`src/rtl/pc_redirect_ctrl.sv`:
```
// Purpose: owns the fetch PC, arbitrating MEM/EXE redirects and honouring the MIPS delay slot.
// Latency: pc_sel/redirect/flush_if are combinational; pc updates at the next clk edge.
// Backpressure: fetch_ready stalls sequential/delay-slot progress; MEM-class redirects ignore it.
// Optional: define PC_MISALIGN_CHECK_EN to add the fetch_adel output.
module pc_redirect_ctrl #(
    parameter logic [31:0] RESET_PC = 32'hBFC0_0000,
    parameter logic [31:0] PC_STEP  = 32'd4
) (
    input  logic        clk,
    input  logic        resetn,
    input  logic        fetch_ready,
    input  logic        except_req,
    input  logic [31:0] except_target,
    input  logic        eret_req,
    input  logic [31:0] epc,
    input  logic        refetch_req,
    input  logic [31:0] mem_pc,
    input  logic        branch_req,
    input  logic        branch_is_jr,
    input  logic [31:0] branch_target,
    input  logic        branch_ds_fetched,
    input  logic        jump_req,
    input  logic [31:0] jump_target,
    output logic [31:0] pc,
    output logic        fetch_req,
    output logic [2:0]  pc_sel,
    output logic        redirect,
    output logic        flush_if,
`ifdef PC_MISALIGN_CHECK_EN
    output logic        fetch_adel,
`endif
    output logic        wait_ds
);

    localparam logic [2:0] SEL_PC4    = 3'b000;
    localparam logic [2:0] SEL_IMMJ   = 3'b001;
    localparam logic [2:0] SEL_EPC    = 3'b010;
    localparam logic [2:0] SEL_EXCEPT = 3'b011;
    localparam logic [2:0] SEL_BRANCH = 3'b100;
    localparam logic [2:0] SEL_JR     = 3'b101;
    localparam logic [2:0] SEL_MEMPC  = 3'b110;

    typedef enum logic [1:0] {
        RUN     = 2'd0,
        WAIT_DS = 2'd1,
        FLUSH   = 2'd2
    } state_t;

    state_t      state_q, state_d;
    logic [31:0] pc_q, pc_d;
    logic [31:0] tgt_q, tgt_d;
    logic [2:0]  tsel_q, tsel_d;

    logic [2:0]  sel_c;
    logic        redirect_c;
    logic        flush_c;
    logic [31:0] exe_tgt;
    logic [2:0]  exe_sel;

    // EXE winner: branch beats jump when both are raised in the same cycle.
    always_comb begin
        exe_tgt = jump_target;
        exe_sel = SEL_IMMJ;
        if (branch_req) begin
            exe_tgt = branch_target;
            exe_sel = branch_is_jr ? SEL_JR : SEL_BRANCH;
        end
    end

    // Next-state, next-pc and redirect decode; MEM-class requests override everything.
    always_comb begin
        state_d    = state_q;
        pc_d       = pc_q;
        tgt_d      = tgt_q;
        tsel_d     = tsel_q;
        sel_c      = SEL_PC4;
        redirect_c = 1'b0;
        flush_c    = 1'b0;
        if (except_req || eret_req || refetch_req) begin
            redirect_c = 1'b1;
            flush_c    = 1'b1;
            state_d    = FLUSH;
            tgt_d      = 32'd0;
            tsel_d     = SEL_PC4;
            if (except_req) begin
                pc_d  = except_target;
                sel_c = SEL_EXCEPT;
            end else if (eret_req) begin
                pc_d  = epc;
                sel_c = SEL_EPC;
            end else begin
                pc_d  = mem_pc;
                sel_c = SEL_MEMPC;
            end
        end else begin
            case (state_q)
                FLUSH: begin
                    // Wrong-path bubble: EXE requests are dropped here.
                    state_d = RUN;
                end
                WAIT_DS: begin
                    if (fetch_ready) begin
                        pc_d       = tgt_q;
                        sel_c      = tsel_q;
                        redirect_c = 1'b1;
                        state_d    = RUN;
                    end
                end
                default: begin
                    if (branch_req || jump_req) begin
                        if (branch_ds_fetched) begin
                            pc_d       = exe_tgt;
                            sel_c      = exe_sel;
                            redirect_c = 1'b1;
                            flush_c    = 1'b1;
                        end else if (fetch_ready) begin
                            pc_d       = exe_tgt;
                            sel_c      = exe_sel;
                            redirect_c = 1'b1;
                        end else begin
                            // pc is the delay-slot address; park the target until IF takes it.
                            tgt_d   = exe_tgt;
                            tsel_d  = exe_sel;
                            state_d = WAIT_DS;
                        end
                    end else if (fetch_ready) begin
                        pc_d = pc_q + PC_STEP;
                    end
                end
            endcase
        end
    end

    // PC, state and parked-target registers with synchronous reset.
    always_ff @(posedge clk) begin
        if (!resetn) begin
            state_q <= FLUSH;
            pc_q    <= RESET_PC;
            tgt_q   <= 32'd0;
            tsel_q  <= SEL_PC4;
        end else begin
            state_q <= state_d;
            pc_q    <= pc_d;
            tgt_q   <= tgt_d;
            tsel_q  <= tsel_d;
        end
    end

    assign pc        = pc_q;
    assign fetch_req = (state_q != FLUSH);
    assign wait_ds   = (state_q == WAIT_DS);
    assign pc_sel    = resetn ? sel_c : SEL_PC4;
    assign redirect  = resetn & redirect_c;
    assign flush_if  = resetn & flush_c;

`ifdef PC_MISALIGN_CHECK_EN
    assign fetch_adel = fetch_req & (pc_q[1:0] != 2'b00);
`endif

endmodule
```
`config.mk`:
```
export PLATFORM = ihp-sg13g2
export DESIGN_NAME = pc_redirect_ctrl
export DESIGN_NICKNAME = d
export VERILOG_FILES = /design/src/rtl/pc_redirect_ctrl.sv
export SDC_FILE = /design/constraint.sdc
export NUM_CORES = 1
export LEC_CHECK = 0
export BUFFER_PORTS_ARGS = -buffer_cell sg13g2_buf_2
export CAP_MARGIN = 30
export CORE_MARGIN = 24
export CORE_UTILIZATION = 45
export DETAILED_ROUTE_END_ITERATION = 16
export GPL_TIMING_DRIVEN = 0
export PLACE_DENSITY = 0.81
export SYNTH_ARGS = -nofsm -noshare
export SYNTH_HDL_FRONTEND = slang
export SYNTH_SLANG_ARGS = --single-unit
```
`constraint.sdc`:
```
create_clock -name clk -period 2.44 [get_ports clk]
set_input_delay 0.366 -clock clk [delete_from_list [all_inputs] [get_ports clk]]
set_output_delay 0.366 -clock clk [all_outputs]
set_load 0.01 [all_outputs]
```
==> run metrics <==
worst hold path type register to register; WL Metal2 17790 um; later-pin clock latency in the skew report about 0.30 ns; Core Area about 24000 um^2; Die W 204.1 um; fin nets roughly 1300; Avg Inst Size Synth about 13 um^2; first-pass GRT wire length roughly 56000 um; die height between 200 and 250 um; final core utilization 0.6162; antenna cells 0; CP required just over 2 ns; Seq/Total Area, Yosys 0.3039; Syn-to-layout area delta 32.57%; mapped cell area around 11000 um^2; final cycle utilization of the critical path 0.9532; leakage power figure between 600 and 700 nW; tapcells inserted 0; post-route ant nets 0; Crit path largest cell delay about 0.19 ns; Final setup viols 0; critical path endpoint category output pin; critical path class register to output pin; initial core utilization 0.4648; worst setup margin between 0.1 and 0.15 ns; worst path cell trace buf_4, nand2b_1, buf_4, inv_4, buf_2, buf_4, buf_1, buf_2, buf_1, a21oi_1, a21oi_1, buf_2; RSZ-0062 raised after global routing false; CTS tree done; Synth top cells by count nor2_1 (99), o21ai_1 (74), dfrbpq_1 (68), nor3_1 (51), nand2_1 (43); critical path peak fanout 8; All-Layer GR Usage 0.1234; synth top area cells dfrbpq_1 (30%), nor2_1 (6.6%), o21ai_1 (6.1%), a221oi_1 (5.2%), nor3_1 (4.2%); length of routed Metal3 wiring 18120 um; GR Overflow Total 0; Layout Skew 0.008196 ns; post-route minimum period between 2 and 2.5 ns; Pwr Density about 240 nW/um^2; most numerous cell in the Yosys netlist nor2_1; Avg Vias per Cell roughly 6.5; total CTS buffers 17; crit start category register; CP max-delay cell buf_1; clock buffer depth 2; DIE AREA between 40000 and 50000 um^2; Worst-Margin Slew ~0.34 ns; peak supply drop 0.007015 V; vias 7750; Setup TNS 0 ns; initial antenna violation count 0; Slew Viols, Final 0; synth warn 1; Synth Instances ~830; root buf cell buf_8; outcome finished with violations; largest net degree at the start of global routing 17; Netlist cell types 37; clock slew at reported path FFs around 0.030 ns; Max-cap violations 0; synthesized flop and latch total 68; pre-CTS setup slack 0.1420 ns; DR pass1 iterations 4; PortBufs between 200 and 250; dpl hpwl 33410 um; Residual DRC 0; Metal4 WL ~3600 um; share of post-route cells with drive strength above 1 0.2515; Routed WL 39910 um; vias in the first global route between 7000 and 8000; Max Fclk 430.0 MHz; violations in the final reports max-fanout violations; Clock Sinks 68; Synth area leader dfrbpq_1; Initial DRC Count 722; setup bufs post-CTS 0; predominant post-synthesis flop cell dfrbpq_1; Synth top area share 0.3039; # rows 40; max-fanout violation count 1; H-tree depth 4; Final Hold Vio Count 0; Relative slew margins 0.8655; gpl congestion ~0.64; wire length per cell approximately 34 um; I/O pins approximately 210; signal arrival time at the worst endpoint a little under 2 ns
what timing repair did:
action / CTS / global route
hold buffers: 0 / 0
endpoints found under the hold margin: 0 / 0
resized for setup: 0 / 1
setup endpoints to repair: 0 / 1
cells in the final DEF, fill, tap and decap left out, types with 6 or more instances in the layout:
master,synthesis,layout
a21o_1,21,21
buf_2,38,241
a221oi_1,39,39
nand4_1,32,32
nand2_1,43,43
buf_8,9,10
tiehi,1,68
and4_1,7,7
a21oi_1,37,37
or3_1,6,6
o21ai_1,74,74
dfrbpq_1,68,68
buf_16,0,16
nor3_1,51,51
nor2_1,99,99
xnor2_1,6,6
buf_1,34,93
and2_1,17,17
a22oi_1,29,29
nand2b_1,30,30
nor2b_1,32,32
nand3b_1,17,17
buf_4,17,17
mux2_1,24,24
nor4_1,10,10
and3_1,8,8
inv_1,24,36
nand3_1,27,27
power breakdown:
part           switching, mW  internal (mW)  total [mW]
clock network          0.435          0.995        1.43
registers             0.0270           1.55        1.57
logic                  0.305          0.250       0.555
state kept, by name (all words and copies together), names as in the netlist:
register,count
pc,32
tgt_q,32
state_q,2
tsel_q,2
layout make-up:
class,instances,area [um^2]
plain buffers,98,1051
clock buffers,17,749.3
inverters,26,152.4
tie cells,68,493.5
flip-flops and latches,68,3331
repair buffers,262,2270
fillers,1319,9054
multi-input cells,634,6421
clock inverters,12,65.32
metal layers:
layer | GRT usage | share of wire | up-vias
Metal1 | - | - | 3652
Metal2 | 0.2900 | 0.45 | 3586
Metal3 | 0.1999 | 0.45 | 474
Metal4 | 0.01308 | 0.091 | 38
Metal5 | 0.001336 | 0.0093 | -
worst max-delay path: cells and delay by family, from the launching register on:
kind | cells | cell delay (ns)
AO/OA/AOI/OAI | 2 | 0.25
flip-flops | 1 | 0.18
buffers and inverters | 9 | 1.17
AND/OR/NAND/NOR | 1 | 0.07
stage by stage:
stage                     std cells  power [mW]  hold slack [ns]  cell area, um^2
final                          1185       3.559           0.3042            14530
after global routing           1185       3.652           0.3113            14530
after CTS                      1185       3.550           0.2976            14530
after detailed placement       1156       2.125           0.2973            13720
after global placement         1096       2.093           0.2915            13280
after floorplan                 894       1.869           0.2768            11450
cell families after synthesis:
group           count (synthesis)  synth area share
compound gates                201            0.1979
flops                          68            0.3039
mux                            24           0.03973
other cells                     1         0.0006621
simple gates                  400            0.3362
buf+inv                       124            0.1097
xor+xnor                        9           0.01192
worst paths after layout:
| check | start | to | slack (ns) | cells after the start |
|---|---|---|---|---|
| worst max-delay path | state_q[0]$_SDFFE_PP0P_ | pc_sel[2] | 0.11 | 12 |
| worst min-delay path | tsel_q[2]$_SDFFE_PP0P_ | tsel_q[2]$_SDFFE_PP0P_ | 0.30 | 2 |
| worst max register to register | state_q[1]$_SDFFE_PP1P_ | pc[24]$_SDFFE_PN1P_ | 0.65 | 10 |
| worst min register to register | tsel_q[2]$_SDFFE_PP0P_ | tsel_q[2]$_SDFFE_PP0P_ | 0.30 | 2 |
(Power assumes the default switching activity.)
